### src/rtl/mult_nib_pkg.sv
// mult_nib_pkg
// Shared types and helpers for the nibble-iterative multiplier.
//   state_t : controller states IDLE / RUN / DONE
//   NIB     : nibble width fed to the 4x4 core
//   npass() : number of core passes for a W x W product
//   nib()   : extract nibble idx from a value up to 16 bits wide
package mult_nib_pkg;

  typedef enum logic [1:0] {
    IDLE = 2'd0,
    RUN  = 2'd1,
    DONE = 2'd2
  } state_t;

  localparam int NIB = 4;

  function automatic int npass(input int w);
    return (w / NIB) * (w / NIB);
  endfunction

  function automatic logic [NIB-1:0] nib(input logic [15:0] v, input logic [1:0] idx);
    return v[idx*NIB +: NIB];
  endfunction

endpackage

### src/rtl/main.sv
// main
// Combinational 4x4 unsigned multiplier core.
//   x : multiplicand nibble
//   y : multiplier nibble
//   o : 8-bit product x*y
module main (
  input  logic [3:0] x,
  input  logic [3:0] y,
  output logic [7:0] o
);

  logic [7:0] pp0, pp1, pp2, pp3;
  logic [7:0] sum01, sum23;

  assign pp0 = y[0] ? {4'b0000, x}        : 8'h00;
  assign pp1 = y[1] ? {3'b000, x, 1'b0}   : 8'h00;
  assign pp2 = y[2] ? {2'b00, x, 2'b00}   : 8'h00;
  assign pp3 = y[3] ? {1'b0, x, 3'b000}   : 8'h00;

  // Two-level reduction tree; the 4x4 product never exceeds 8 bits.
  assign sum01 = pp0 + pp1;
  assign sum23 = pp2 + pp3;
  assign o     = sum01 + sum23;

endmodule

### src/rtl/nib_pair_sel.sv
// nib_pair_sel
// Finds the first nibble pair (i,j), in row-major order at or after linear
// index start, whose a-nibble and b-nibble are both flagged in the masks.
// With all-ones masks this is plain sequential stepping; with data-derived
// masks it implements zero skipping.
//   a_mask, b_mask : per-nibble eligibility flags
//   start          : first linear index (i*NNIB + j) to consider
//   sel_i, sel_j   : selected pair
//   found          : a pair exists at or after start
module nib_pair_sel #(
  parameter int NNIB  = 2,
  parameter int NPASS = 4
) (
  input  logic [NNIB-1:0] a_mask,
  input  logic [NNIB-1:0] b_mask,
  input  logic [4:0]      start,
  output logic [1:0]      sel_i,
  output logic [1:0]      sel_j,
  output logic            found
);

  // Scan from the top down so the lowest qualifying index wins.
  always_comb begin
    found = 1'b0;
    sel_i = 2'd0;
    sel_j = 2'd0;
    for (int k = NPASS - 1; k >= 0; k--) begin
      if ((5'(k) >= start) && a_mask[k / NNIB] && b_mask[k % NNIB]) begin
        found = 1'b1;
        sel_i = 2'(k / NNIB);
        sel_j = 2'(k % NNIB);
      end
    end
  end

endmodule

### src/rtl/mult_nib_iter_ctrl.sv
// mult_nib_iter_ctrl
// Computes an unsigned W x W product by time-sharing one 4x4 core, one
// nibble pair per cycle, accumulating shifted partial products.
// Optional feature macro: MULT_NIB_ZERO_SKIP_EN (skip pairs with a zero
// nibble; latency becomes the number of nonzero pairs).
//   clk, rst            : clock, async active-high reset
//   in_valid, in_ready  : operand handshake
//   a, b                : W-bit unsigned operands
//   out_valid, out_ready: result handshake
//   p                   : 2W-bit product
//   busy                : high in RUN or DONE
module mult_nib_iter_ctrl
  import mult_nib_pkg::*;
#(
  parameter int W = 8
) (
  input  logic           clk,
  input  logic           rst,
  input  logic           in_valid,
  output logic           in_ready,
  input  logic [W-1:0]   a,
  input  logic [W-1:0]   b,
  output logic           out_valid,
  input  logic           out_ready,
  output logic [2*W-1:0] p,
  output logic           busy
);

  localparam int NNIB  = W / NIB;
  localparam int NPASS = npass(W);

  state_t         state;
  logic [W-1:0]   a_reg, b_reg;
  logic [1:0]     i, j;
  logic [2*W-1:0] acc, sum;
  logic [3:0]     core_x, core_y;
  logic [7:0]     core_o;

  logic [NNIB-1:0] first_am, first_bm, next_am, next_bm;
  logic [1:0]      first_i, first_j, next_i, next_j;
  logic            first_found, next_found;
  logic [4:0]      next_start;

`ifdef MULT_NIB_ZERO_SKIP_EN
  logic [NNIB-1:0] a_mask, b_mask, a_mask_in, b_mask_in;

  always_comb begin
    a_mask_in = '0;
    b_mask_in = '0;
    for (int k = 0; k < NNIB; k++) begin
      a_mask_in[k] = |a[k*NIB +: NIB];
      b_mask_in[k] = |b[k*NIB +: NIB];
    end
  end

  assign first_am = a_mask_in;
  assign first_bm = b_mask_in;
  assign next_am  = a_mask;
  assign next_bm  = b_mask;
`else
  assign first_am = '1;
  assign first_bm = '1;
  assign next_am  = '1;
  assign next_bm  = '1;
`endif

  assign core_x = nib(16'(a_reg), i);
  assign core_y = nib(16'(b_reg), j);

  main u_core (
    .x (core_x),
    .y (core_y),
    .o (core_o)
  );

  // Partial product placed at nibble weight i+j; 2W bits hold any sum exactly.
  assign sum = acc + ((2*W)'(core_o) << (NIB * (int'(i) + int'(j))));

  assign next_start = 5'(int'(i) * NNIB + int'(j) + 1);

  nib_pair_sel #(.NNIB(NNIB), .NPASS(NPASS)) u_sel_first (
    .a_mask (first_am),
    .b_mask (first_bm),
    .start  (5'd0),
    .sel_i  (first_i),
    .sel_j  (first_j),
    .found  (first_found)
  );

  nib_pair_sel #(.NNIB(NNIB), .NPASS(NPASS)) u_sel_next (
    .a_mask (next_am),
    .b_mask (next_bm),
    .start  (next_start),
    .sel_i  (next_i),
    .sel_j  (next_j),
    .found  (next_found)
  );

  // in_ready is held low during reset itself, and rises as soon as it releases.
  assign in_ready = (state == IDLE) && !rst;
  assign busy     = (state != IDLE);

  always_ff @(posedge clk or posedge rst) begin
    if (rst) begin
      state     <= IDLE;
      a_reg     <= '0;
      b_reg     <= '0;
      acc       <= '0;
      i         <= 2'd0;
      j         <= 2'd0;
      out_valid <= 1'b0;
      p         <= '0;
`ifdef MULT_NIB_ZERO_SKIP_EN
      a_mask    <= '0;
      b_mask    <= '0;
`endif
    end else begin
      case (state)
        IDLE: begin
          if (in_valid) begin
            a_reg <= a;
            b_reg <= b;
            acc   <= '0;
`ifdef MULT_NIB_ZERO_SKIP_EN
            a_mask <= a_mask_in;
            b_mask <= b_mask_in;
`endif
            if (first_found) begin
              i     <= first_i;
              j     <= first_j;
              state <= RUN;
            end else begin
              // No nonzero pair: the product is zero and is ready at once.
              i         <= 2'd0;
              j         <= 2'd0;
              p         <= '0;
              out_valid <= 1'b1;
              state     <= DONE;
            end
          end
        end
        RUN: begin
          acc <= sum;
          if (next_found) begin
            i <= next_i;
            j <= next_j;
          end else begin
            p         <= sum;
            out_valid <= 1'b1;
            state     <= DONE;
          end
        end
        DONE: begin
          if (out_ready) begin
            out_valid <= 1'b0;
            state     <= IDLE;
          end
        end
        default: begin
          state     <= IDLE;
          out_valid <= 1'b0;
        end
      endcase
    end
  end

endmodule
### config.mk
export PLATFORM = asap7
export DESIGN_NAME = mult_nib_iter_ctrl
export DESIGN_NICKNAME = d
export VERILOG_FILES = /design/src/rtl/mult_nib_pkg.sv /design/src/rtl/main.sv /design/src/rtl/nib_pair_sel.sv /design/src/rtl/mult_nib_iter_ctrl.sv
export SDC_FILE = /design/constraint.sdc
export NUM_CORES = 1
export LEC_CHECK = 0
export BUFFER_PORTS_ARGS = -buffer_cell BUFx4_ASAP7_75t_R
export CAP_MARGIN = 20
export CELL_PAD_IN_SITES_DETAIL_PLACEMENT = 1
export CELL_PAD_IN_SITES_GLOBAL_PLACEMENT = 2
export CORE_UTILIZATION = 40
export CORNER = TC
export DETAILED_ROUTE_END_ITERATION = 6
export PLACE_DENSITY = 0.87
export SKIP_LAST_GASP = 1
export SLEW_MARGIN = 15
export SYNTH_ARGS = -nofsm -noshare
export SYNTH_HDL_FRONTEND = slang
export SYNTH_SLANG_ARGS = --single-unit
### constraint.sdc
# times in ps, capacitances in fF
create_clock -name clk -period 1989 [get_ports clk]
set_input_delay 99.45 -clock clk [delete_from_list [all_inputs] [get_ports clk]]
set_output_delay 99.45 -clock clk [all_outputs]
set_load 1 [all_outputs]
## Word level (Yosys, flattened, before mapping)

Index checks and enable logic that the tools add are counted.

- Magnitude comparators: 4
- Reduce and logical (&&, ||, !) cells: 11
- Eq/ne operators: 6
- Muxes and demuxes: 29
- Bitwise gates (word level): 2
- Shift operators: 3
- Add/subtract/negate cells: 7

Operators by type and width:

| operator | count |
|---|---|
| $pmux W16 S2 | 1 |
| $shiftx A16 B5 Y4 | 2 |
| $add A8 B8 Y8 | 3 |
| $add A16 B16 Y16 | 1 |
| $mux W16 | 1 |
| $shl A8 B5 Y16 | 1 |
| $mux W1 | 13 |
| $mux W2 | 6 |
| $ge A1 B5 Y1 const A | 2 |
| $ge A2 B5 Y1 const A | 2 |
| $reduce_and A3 Y1 | 3 |
| $ne A2 B2 Y1 const B | 4 |
| $pmux W2 S2 | 2 |
| $mux W7 | 1 |
| $mux W6 | 1 |
| $pmux W2 S3 | 1 |
| $reduce_and A2 Y1 | 3 |
| $add A4 B1 Y5 const B | 1 |
| $mux W5 | 1 |
| $add A3 B2 Y4 | 1 |
| $mux W4 | 1 |
| $reduce_bool A2 Y1 | 2 |
| $add A2 B2 Y3 | 1 |
| $pmux W1 S3 | 1 |
| other kinds (6) | 7 |

- Flip-flop bits (word level): 55
- Input port bits: 20
- Output and inout bits: 19

## Depth between registers and ports, before layout

Gate-level depths: netlist of the first run.

- Depth after elaboration: 9
- Depth in mapped cells: 24
- Depth with buffers taken out: 21

## Hierarchy

From an unflattened synthesis of the first run, not the netlist that was laid out.

- Cell total of the unflattened synthesis: 557
- Area total of the unflattened synthesis: 69.547 µm²

Modules (own cells, without submodules):

| module | cells each | times used | area each (µm²) |
|---|---|---|---|
| mult_nib_iter_ctrl | 454 | 1 | 59.078 |
| main | 63 | 1 | 7.232 |
| nib_pair_sel | 20 | 2 | 1.618 |

## Least setup slack after synthesis of the first run

OpenSTA, ideal clock, no wires.

- Path type: reg2reg
- Start point: reg i[0]
- End point: reg acc[13]
- Slack: 1165.9 ps
- Cell stages (with the launch flop): 25
- Period minus slack after synthesis: 823.1 ps
- Path buffers: 3
- Arrival time: 801.5 ps
- Path through: DFFASRHQNx1 > BUFx12f > INVx8 > BUFx12f > AOI21x1 > OA211x2 > OA21x2 > AO21x1 > FAx1 > INVx1 > OAI21x1 > FAx1 > INVx1 > OA211x2 > BUFx2 > FAx1 > AND3x1 > OA211x2 > OR4x1 > AOI221x1 > AO21x1 > OA211x2 > OA31x2 > XNOR2x1 > AO32x1

- Longest elaborated chain between the ends: 7

Ends and longest elaborated chain:

| what | RTL line | text |
|---|---|---|
| start: declaration | mult_nib_iter_ctrl.sv:34 | `logic [1:0] i, j;` |
| start signal: assignment | mult_nib_iter_ctrl.sv:129 | `i <= first_i;` |
| start signal: assignment | mult_nib_iter_ctrl.sv:145 | `i <= next_i;` |
| $shiftx A16 B5 Y4 | mult_nib_pkg.sv:22 | `return v[idx*NIB +: NIB];` |
| $mux W4, or another cell as far along | main.sv:15 | `assign pp0 = y[0] ? {4'b0000, x} : 8'h00;` |
| $add A8 B8 Y8, on equally long branches | main.sv:21, main.sv:22 |  |
| $add A8 B8 Y8 | main.sv:23 | `assign o = sum01 + sum23;` |
| $shl A8 B5 Y16 (*) | mult_nib_iter_ctrl.sv:77 | `assign sum = acc + ((2*W)'(core_o) << (NIB * (int'(i) + int'(j))));` |
| $add A16 B16 Y16 (*) | mult_nib_iter_ctrl.sv:77 |  |
| $pmux W16 S2 (*) | mult_nib_iter_ctrl.sv:118 | `case (state)` |
| end signal: assignment | mult_nib_iter_ctrl.sv:143 | `acc <= sum;` |
| end: declaration | mult_nib_iter_ctrl.sv:35 | `logic [2*W-1:0] acc, sum;` |

Mark *: on every way between the ends. The rest lies on a longest branch, timed or not.
A chain may end at the register's enable or synchronous reset.

## Worst setup path in the final report of the first run

- Start point: reg j[0]
- End point: reg acc[15]

- Longest elaborated chain between the ends: 7

Ends and longest elaborated chain:

| what | RTL line | text |
|---|---|---|
| start: declaration | mult_nib_iter_ctrl.sv:34 |  |
| start signal: assignment | mult_nib_iter_ctrl.sv:130 | `j <= first_j;` |
| start signal: assignment | mult_nib_iter_ctrl.sv:146 | `j <= next_j;` |
| $shiftx A16 B5 Y4 | mult_nib_pkg.sv:22 |  |
| $mux W4, or another cell as far along | main.sv:15 |  |
| $add A8 B8 Y8, on equally long branches | main.sv:21, main.sv:22 |  |
| $add A8 B8 Y8 | main.sv:23 |  |
| $shl A8 B5 Y16 (*) | mult_nib_iter_ctrl.sv:77 |  |
| $add A16 B16 Y16 (*) | mult_nib_iter_ctrl.sv:77 |  |
| $pmux W16 S2 (*) | mult_nib_iter_ctrl.sv:118 |  |

Marks and branches as above.

==> results of run 1 <==
[cells in the final DEF (no fill, tap or decap), types with 2 or more instances in the layout]
master,instances
DFFASRHQNx1,53
TIEHIx1,53
INVx1,48
BUFx4,43
NAND2x1,41
OA21x2,29
AO21x1,28
AND2x2,25
NOR2x1,23
XNOR2x2,18
OA211x2,17
OR4x1,17
AOI21x1,16
OR3x1,15
AND3x1,13
AND4x1,12
MAJx2,11
OAI22x1,11
OAI21x1,9
OR2x2,8
FAx1,7
AOI22x1,4
AO32x1,4
XOR2x2,4
AO211x2,4
OA31x2,4
XNOR2x1,4
AOI221x1,3
AO21x2,2
NOR3x1,2
AOI211x1,2
[worst max-delay path by stage]
| stage | endpoint | slack (ps) | depth (start not counted) |
|---|---|---|---|
| floorplan | acc[13] | 1166 | 24 |
| global placement | acc[15] | 1066 | 21 |
| detailed placement | acc[13] | 1045 | 21 |
| CTS | acc[15] | 1042 | 21 |
| global route | acc[15] | 997 | 21 |
| finish | acc[15] | 1047 | 21 |
[logic make-up after synthesis]
logic type | after synthesis
AOI/OAI and AO/OA | 139
xor gates and xnor gates | 26
and+or+nand+nor | 161
buffers and inverters | 71
DFF | 53
adders and majority gates | 18
other | 1
[worst max-delay path, cell delays in order (launching register included)]
cell and delay (ps):
DFFASRHQNx1 126, INVx4 51, AOI21x1 50, OA211x2 59, NOR2x1 13, XNOR2x2 38
FAx1 70, INVx1 20, OAI21x1 24, FAx1 91, INVx1 32, OA211x2 41
FAx1 34, AND3x1 32, OA211x2 36, OR4x1 40, AOI221x1 21, AO21x1 27
OA211x2 34, OA31x2 33, XNOR2x1 23, AO32x1 25
[final cells by class]
type	instances	area (sq um)
Tap cell	92	2.68
Fill cell	1020	84.2
Clock buffer	7	0.787
Clock inverter	1	0.117
Tie cell	53	2.32
Sequential cell	53	20.1
Multi-Input combinational cell	344	39.1
Inverter	51	2.39
Timing Repair Buffer	39	3.97
[metal layers]
metal | GRT usage | vias to the layer above
M7 | 0 | -
M6 | 0 | 0
M5 | 0.0154 | 0
M4 | 0.0208 | 22
M3 | 0.165 | 184
M2 | 0.167 | 2566
M1 | - | 1730
[per-stage QoR]
step,std cells,area [sq um],util
floorplan,521,65.8,-
global placement,632,70.5,0.453
detailed placement,632,70.5,0.453
CTS,640,71.4,0.459
global route,640,71.4,0.459
finish,640,71.4,0.459
==> results.sh, run 1 <==
export IMPL_outcome="completed"
export IMPL_synth_simple_area_share=0.235
export IMPL_clock_sinks=53
export IMPL_synth_xor_area_frac=0.0666
export IMPL_wl_m4_microns=78
export IMPL_wl_m2_microns=504
export IMPL_synth_compound_area_frac=0.268
export IMPL_die_h_microns=14.6
export IMPL_ys_types=47
export IMPL_drive_gt1_frac=0.328
export IMPL_postSynth_asyncResetShare=1.00
export IMPL_drt_iter0_markers=82
export IMPL_synth_comb_area_leader="compound AO/OA/AOI/OAI gates"
export IMPL_cts_resized_gates=0
export IMPL_syn2layout_area_growth_pct=12.4
export IMPL_cts_max_level=2
export IMPL_r2r_worst_path_cells=21
export IMPL_critPathLaunchType="register"
export IMPL_largestRegisters="acc x16, p x16"
export IMPL_hold_ws_ps=55.6
export IMPL_hold_depth=1
export IMPL_fin_tns_setup_ps=0
export IMPL_r2r_setup_slack_ps=1047
export IMPL_diodes=0
export IMPL_grt_setup_unrepaired="no"
export IMPL_fp_coreArea_sq_um=156
export IMPL_clock_latency_ps=63
export IMPL_nets=574
export IMPL_yosysWarnings=1
export IMPL_cts_setup_buffers=0
export IMPL_wirelength_microns=1280
export IMPL_max_slew_margin_rel=0.287
export IMPL_overflow=0
export IMPL_initial_core_util=0.408
export IMPL_cts_max_path_buffers=2
export IMPL_synthAdderAreaFrac=0.0452
export IMPL_io_pins=39
export IMPL_timing_rr_start="j[0]"
export IMPL_final_max_slew_violation_count=0
export IMPL_critPathRequiredTime_ps=2035
export IMPL_synthesis_area_sq_um=63.5
export IMPL_synth_area_top_cells="DFFASRHQNx1, NAND2x1, OA21x2, XNOR2x2, AO21x1"
export IMPL_path_class="register to register"
export IMPL_ys_seq_area_frac=0.316
export IMPL_r2r_end="acc[15]"
export IMPL_vias=4502
export IMPL_worst_slack_ps=1047
export IMPL_hold_viol=0
export IMPL_synthCells=469
export IMPL_synth_top_area_share=0.316
export IMPL_port_buffers=38
export IMPL_pre_cts_slack_ps=1045
export IMPL_wl_per_cell_microns=2.00
export IMPL_cap_violations=0
export IMPL_drc=0
export IMPL_clock_skew_ps=5.81
export IMPL_grt_first_pass_wirelength_microns=2110
export IMPL_cts_tree="built"
export IMPL_crit_fanout=18
export IMPL_setup_viol=0
export IMPL_final_period_utilization=0.474
export IMPL_fmax_mhz=1060
export IMPL_avgViaCountPerCell=7.03
export IMPL_cts_reportedPaths_clkPinSlew_ps=31
export IMPL_rows=46
export IMPL_finalWeightedCongestion=0.558
export IMPL_clockRootBuffer="BUFx4"
export IMPL_grt_max_degree=54
export IMPL_crit_start="j[0]"
export IMPL_endpoint_kind="register"
export IMPL_worstHoldStart="p[0]"
export IMPL_dieArea_sq_um=213
export IMPL_syn_avg_cell_area_sq_um=0.135
export IMPL_yosysTopAreaCell="DFFASRHQNx1"
export IMPL_wl_m3_microns=677
export IMPL_dieWidth_microns=14.6
export IMPL_finalCriticalPeriod_ps=942
export IMPL_hpwl_microns=1040
export IMPL_hold_end="p[0]"
export IMPL_synth_most_common_cell="DFFASRHQNx1"
export IMPL_drt_pre_antenna_iters=4
export IMPL_ys_ff_latch=53
export IMPL_hold_class="register to register"
export IMPL_ant_nets=0
export IMPL_synth_top_cells_by_count="DFFASRHQNx1, INVx1, NAND2x1"
export IMPL_grt_util_all_layers=0.0763
export IMPL_ctsHoldBuffers=0
export IMPL_grt_pass1_vias=4249
export IMPL_crit_arrival_ps=988
export IMPL_ys_flop_type="DFFASRHQNx1"
export IMPL_highest_layer="M5"
export IMPL_cts_buffers=5
export IMPL_tightestPinTransition_ps=228
Power of run 1 is not shown: default switching activity piles up to over one toggle a cycle in this logic, so the estimate is an artifact.
==> inputs of run 2 (changes only) <==
--- a/config.mk
+++ b/config.mk
@@ -9,10 +9,10 @@
 export CAP_MARGIN = 20
 export CELL_PAD_IN_SITES_DETAIL_PLACEMENT = 1
 export CELL_PAD_IN_SITES_GLOBAL_PLACEMENT = 2
-export CORE_UTILIZATION = 40
+export CORE_UTILIZATION = 37
 export CORNER = TC
 export DETAILED_ROUTE_END_ITERATION = 6
-export PLACE_DENSITY = 0.87
+export PLACE_DENSITY = 0.85
 export SKIP_LAST_GASP = 1
 export SLEW_MARGIN = 15
 export SYNTH_ARGS = -nofsm -noshare
==> constraint.sdc (replaced) <==
# times in ps, capacitances in fF
create_clock -name clk -period 760 [get_ports clk]
set_input_delay 38 -clock clk [delete_from_list [all_inputs] [get_ports clk]]
set_output_delay 38 -clock clk [all_outputs]
set_load 1 [all_outputs]
==> run 2 against run 1 <==
Critical path depth up 1. Sequential cell count unchanged. Clock skew down 1.6 ps. Worst setup slack worse by 1100 ps. Fmax up 21%. The run now ends with setup timing unresolved. Non-clock buffer count up 74. Count of clock-buffer cells in the layout unchanged.
==> results.sh, run 2 (synthesis gave the netlist of run 1 again) <==
export IMPL_outcome="complete, but fails checks"
export IMPL_failed_checks="setup timing"
export IMPL_clock_sinks=53
export IMPL_die_h_microns=15.1
export IMPL_clock_skew_ps=4.26
export IMPL_cts_reportedPaths_clkPinSlew_ps=30
export IMPL_final_period_utilization=1.02
export IMPL_setup_viol=6
export IMPL_final_max_slew_violation_count=0
export IMPL_crit_arrival_ps=820
export IMPL_drive_gt1_frac=0.410
export IMPL_crit_top_cell="OA211x2"
export IMPL_hold_class="primary input to register"
export IMPL_syn2layout_area_growth_pct=22.8
export IMPL_largestRegisters="acc x16, p x16"
export IMPL_pre_cts_slack_ps=-20.5
export IMPL_cts_buffers=5
export IMPL_drt_pre_antenna_iters=3
export IMPL_ant_nets=0
export IMPL_diodes=0
export IMPL_clock_latency_ps=62
export IMPL_final_common_cell="BUFx3"
export IMPL_layout_common_cells="BUFx3, DFFASRHQNx1, TIEHIx1"
export IMPL_initial_core_util=0.375
export IMPL_avgViaCountPerCell=6.88
export IMPL_grt_first_pass_wirelength_microns=2330
export IMPL_io_pins=39
export IMPL_port_buffers=38
export IMPL_hold_viol=0
export IMPL_fmax_mhz=1290
export IMPL_path_class="register to register"
export IMPL_slowest_stage="DFFASRHQNx1"
export IMPL_hpwl_microns=1150
export IMPL_cts_max_path_buffers=2
export IMPL_crit_end="acc[13]"
export IMPL_r2r_end="acc[13]"
export IMPL_r2r_setup_slack_ps=-16
export IMPL_crit_fanout=7
export IMPL_vias=4941
export IMPL_grt_pass1_vias=4737
export IMPL_finalCriticalPeriod_ps=776
export IMPL_cts_tree="built"
export IMPL_grt_util_all_layers=0.0784
export IMPL_nets=648
export IMPL_critPathRequiredTime_ps=804
export IMPL_overflow=0
export IMPL_dieWidth_microns=15.1
export IMPL_worst_slack_ps=-16.2
export IMPL_tightestPinTransition_ps=241
export IMPL_timing_rr_start="j[0]"
export IMPL_max_stage_delay_ps=83
export IMPL_cap_violations=0
export IMPL_r2r_worst_path_cells=22
export IMPL_grt_setup_unrepaired="yes"
export IMPL_endpoint_kind="register"
export IMPL_worstHoldStart="a[6]"
export IMPL_dieArea_sq_um=228
export IMPL_fp_coreArea_sq_um=169
export IMPL_crit_start="j[0]"
export IMPL_fillers=1118
export IMPL_grt_max_degree=54
export IMPL_critPathLaunchType="register"
export IMPL_finalWeightedCongestion=0.563
export IMPL_cts_max_level=2
export IMPL_wirelength_microns=1450
export IMPL_cp_cell_sequence="BUFx3, INVx4, AOI21x1, OA211x2, NOR2x1, XNOR2x2, FAx1, INVx1, OAI21x1, FAx1, INVx1, OA211x2, FAx1, AND3x1, OA211x2, OR4x1, AOI221x1, AO21x1, OA211x2, OA31x2, XNOR2x1, AO32x1"
export IMPL_rows=48
export IMPL_wl_per_cell_microns=2.02
export IMPL_drt_iter0_markers=94
export IMPL_drc=0
export IMPL_clockRootBuffer="BUFx4"
export IMPL_max_slew_margin_rel=0.247
[run 2: cell types whose count changed in the layout (fill, tap and decap cells not counted)]
cell / delta
BUFx3: +60
BUFx2: +12
BUFx8: +2
AND2x2: -1
AND2x4: +1
AND4x1: -1
AND4x2: +1
BUFx10: -1
BUFx6f: +1
[run 2: per-stage QoR]
| stage | setup TNS, ps | cell area (sq um) | cells | hold WS, ps | utilization |
|---|---|---|---|---|---|
| floorplan | -285 | 65.8 | 521 | 47.2 | - |
| global placement | -11.2 | 75.0 | 685 | 56.8 | 0.443 |
| detailed placement | -104 | 75.0 | 685 | 57.2 | 0.443 |
| CTS | -28.9 | 77.1 | 706 | 0.238 | 0.455 |
| global route | -293 | 78.0 | 718 | 0.0486 | 0.461 |
| finish | -62.7 | 78.0 | 718 | 3.52 | 0.461 |
[run 2: worst min-delay path by stage]
stage	cells past startpoint	slack, ps	end
2_1_floorplan	2	47	state[1]
3_3_place_gp	1	57	p[0]
3_5_place_dp	1	57	p[0]
4_1_cts	2	0.2	b_reg[4]
5_1_grt	2	0.05	a_reg[6]
6_report	2	4	a_reg[6]
[run 2: cell type report]
class	count	area, sq um	share of cell area
well taps	96	2.80	0.0359
flip-flops and latches	53	20.1	0.258
inverters	51	2.39	0.0306
clock inverters	1	0.117	0.00150
clock buffers	7	0.860	0.0110
tie cells	53	2.32	0.0297
multi-input cells	344	39.1	0.502
repair buffers	113	10.3	0.132
[run 2: worst max-delay path: cells and delay by family (launching register included)]
kind | cells | cell delay [ps]
compound gates | 10 | 286
xor+xnor | 2 | 61
fa+ha+maj | 3 | 157
buf+inv | 4 | 86
flops | 1 | 83
simple gates | 3 | 83
[run 2: routing by layer]
metal | vias up | global-route usage | routed length (microns)
M3 | 186 | 0.176 | 797
M7 | - | 0 | 0
M1 | 1876 | - | -
M4 | 27 | 0.0180 | 77
M5 | 0 | 0.0171 | 27
M6 | 0 | 0 | 0
M2 | 2852 | 0.166 | 548
[run 2: timing repair]
| item | 4_1_cts | 5_1_grt |
|---|---|---|
| endpoints found under the setup margin | 10 | 12 |
| resized for setup | 1 | 1 |
| hold buffers | 6 | 7 |
| setup buffers | 7 | 7 |
| hold endpoints to repair | 6 | 7 |
| pin swaps | 14 | 12 |
| gates cloned | 0 | 0 |
Power of run 2 is left out for the same reason.
==> inputs of run 3 (changes only) <==
--- a/config.mk
+++ b/config.mk
@@ -5,14 +5,15 @@
 export SDC_FILE = /design/constraint.sdc
 export NUM_CORES = 1
 export LEC_CHECK = 0
-export BUFFER_PORTS_ARGS = -buffer_cell BUFx4_ASAP7_75t_R
 export CAP_MARGIN = 20
 export CELL_PAD_IN_SITES_DETAIL_PLACEMENT = 1
 export CELL_PAD_IN_SITES_GLOBAL_PLACEMENT = 2
-export CORE_UTILIZATION = 37
+export CORE_UTILIZATION = 40
 export CORNER = TC
+export CTS_BUF_LIST = BUFx4_ASAP7_75t_R
 export DETAILED_ROUTE_END_ITERATION = 6
-export PLACE_DENSITY = 0.85
+export DONT_BUFFER_PORTS = 1
+export PLACE_DENSITY = 0.86
 export SKIP_LAST_GASP = 1
 export SLEW_MARGIN = 15
 export SYNTH_ARGS = -nofsm -noshare
==> run 3 against run 2 <==
The run still ends with setup timing unresolved. Core utilization is 2.0 points higher. Clock skew fell by 0.46 ps. Sequential cell count is the same. Final area down 4.1%. Register-to-register slack improved by 11 ps. Hold slack improved by 4.6 ps. Die area shrank 6.5%. Final cell count is 3.6% lower. Wire length down 0.83%. Largest cell class unchanged. Sequential share of layout area up 1.1 points. First-iteration DRC count fell by 6.4%.
==> results.sh, run 3 (synthesis gave the netlist of run 1 again) <==
export IMPL_worst_slack_ps=-4.90
export IMPL_multiInputGateArea_sq_um=39.1
export IMPL_grt_util_all_layers=0.0855
export IMPL_port_buffers=0
export IMPL_cap_violations=0
export IMPL_cts_reportedPaths_clkPinSlew_ps=29
export IMPL_placedCellCount=630
export IMPL_outcome="complete, but fails checks"
export IMPL_grt_pass1_vias=4698
export IMPL_fin_tns_setup_ps=-8.33
export IMPL_hold_class="primary input to async pin"
export IMPL_max_stage_delay_ps=70
export IMPL_fmax_mhz=1310
export IMPL_seq_area_sq_um=20.1
export IMPL_slowest_stage="DFFASRHQNx1"
export IMPL_wl_m3_microns=787
export IMPL_timing_rr_start="i[0]"
export IMPL_dieArea_sq_um=213
export IMPL_wl_per_cell_microns=2.08
export IMPL_diodes=0
export IMPL_final_max_slew_violation_count=0
export IMPL_clock_latency_ps=61
export IMPL_failed_checks="setup timing"
export IMPL_wirelength_microns=1440
export IMPL_wl_m2_microns=530
export IMPL_ant_nets=0
export IMPL_rows=46
export IMPL_wl_m4_microns=84
export IMPL_setup_viol=2
export IMPL_grt_setup_unrepaired="yes"
export IMPL_crit_top_cell="OA211x2"
export IMPL_endpoint_kind="register"
export IMPL_initial_core_util=0.408
export IMPL_clock_sinks=53
export IMPL_crit_arrival_ps=824
export IMPL_largestRegisters="acc x16, p x16"
export IMPL_drive_gt1_frac=0.387
export IMPL_fillers=1055
export IMPL_drt_pre_antenna_iters=4
export IMPL_fin_cells=692
export IMPL_critPathLaunchType="register"
export IMPL_syn2layout_area_growth_pct=17.8
export IMPL_hpwl_microns=1090
export IMPL_cts_max_level=2
export IMPL_hold_viol=0
export IMPL_drt_iter0_markers=88
export IMPL_clockRootBuffer="BUFx4"
export IMPL_die_h_microns=14.6
export IMPL_grt_max_degree=54
export IMPL_grt_first_pass_wirelength_microns=2360
export IMPL_io_pins=39
export IMPL_layout_common_cells="BUFx3, DFFASRHQNx1, TIEHIx1"
export IMPL_vias=4809
export IMPL_cpLargestDelayFamily="compound AO/OA/AOI/OAI gates"
export IMPL_drc=0
export IMPL_tightestPinTransition_ps=231
export IMPL_final_common_cell="BUFx3"
export IMPL_finalWeightedCongestion=0.589
export IMPL_crit_start="i[0]"
export IMPL_fp_coreArea_sq_um=156
export IMPL_cp_cell_sequence="BUFx6f, AND2x2, AO21x1, OA211x2, OA21x2, AO21x1, FAx1, INVx1, OAI21x1, FAx1, INVx1, OA211x2, FAx1, AND3x1, OA211x2, OA31x2, AOI221x1, OR4x1, OA211x2, OA31x2, XNOR2x1, AO32x1"
export IMPL_crit_fanout=5
export IMPL_cp_num_buf_inv=3
export IMPL_finalCriticalPeriod_ps=765
export IMPL_max_slew_margin_rel=0.277
export IMPL_overflow=0
export IMPL_dieWidth_microns=14.6
export IMPL_critPathRequiredTime_ps=819
export IMPL_cts_max_path_buffers=2
export IMPL_final_period_utilization=1.01
export IMPL_path_class="register to register"
export IMPL_nets=626
export IMPL_clock_skew_ps=3.80
export IMPL_avgViaCountPerCell=6.95
export IMPL_cts_tree="built"
export IMPL_cts_buffers=5
-- run 3: cell count changes in the layout (fill, tap and decap cells not counted), sizes merged --
| cell | previous run | this run |
|---|---|---|
| INV | 52 | 54 |
| BUF | 120 | 96 |
-- run 3: repair_timing --
action / CTS / global route
setup buffers: 14 / 7
endpoints found under the setup margin: 10 / 10
hold buffers: 34 / 0
resized for setup: 0 / 1
endpoints found under the hold margin: 18 / 0
pin swaps: 5 / 18
-- run 3: stage by stage --
stage                     cell area [sq um]   util  hold WS, ps  worst slack [ps]
after global placement                 69.8  0.448         47.6             -16.8
final                                  74.8  0.481         8.12             -4.90
after floorplan                        65.8      -         47.2             -50.2
after global routing                   74.8  0.481         7.85             -33.3
after detailed placement               69.8  0.448         48.2             -31.5
after CTS                              74.3  0.477         9.20             0.699
-- run 3: final timing paths --
check / slack [ps] / endpoint / cells past startpoint
worst max-delay path: -5 / acc[15] / 22
worst max register to register: -5 / acc[15] / 22
worst min register to register: 56 / p[0] / 1
max in group asynchronous: 705 / acc[2] / 1
worst min-delay path: 8 / state[0] / 1
min in group clk: 11 / state[1] / 4
-- run 3: cell type report --
class / instances / area share
clock inverters: 3 / 0.00273
tie cells: 53 / 0.0310
inverters: 51 / 0.0320
clock buffers: 5 / 0.00682
well taps: 92 / 0.0358
repair buffers: 91 / 0.101
flip-flops and latches: 53 / 0.268
multi-input cells: 344 / 0.523
-- run 3: layer usage --
| layer | up-vias | GRT usage | part of all wire |
|---|---|---|---|
| M1 | 1836 | - | - |
| M5 | 0 | 0.0207 | 0.024 |
| M7 | - | 0 | 0 |
| M3 | 180 | 0.193 | 0.55 |
| M6 | 0 | 0 | 0 |
| M2 | 2768 | 0.175 | 0.37 |
| M4 | 25 | 0.0222 | 0.058 |
Power of run 3 is left out for the same reason.
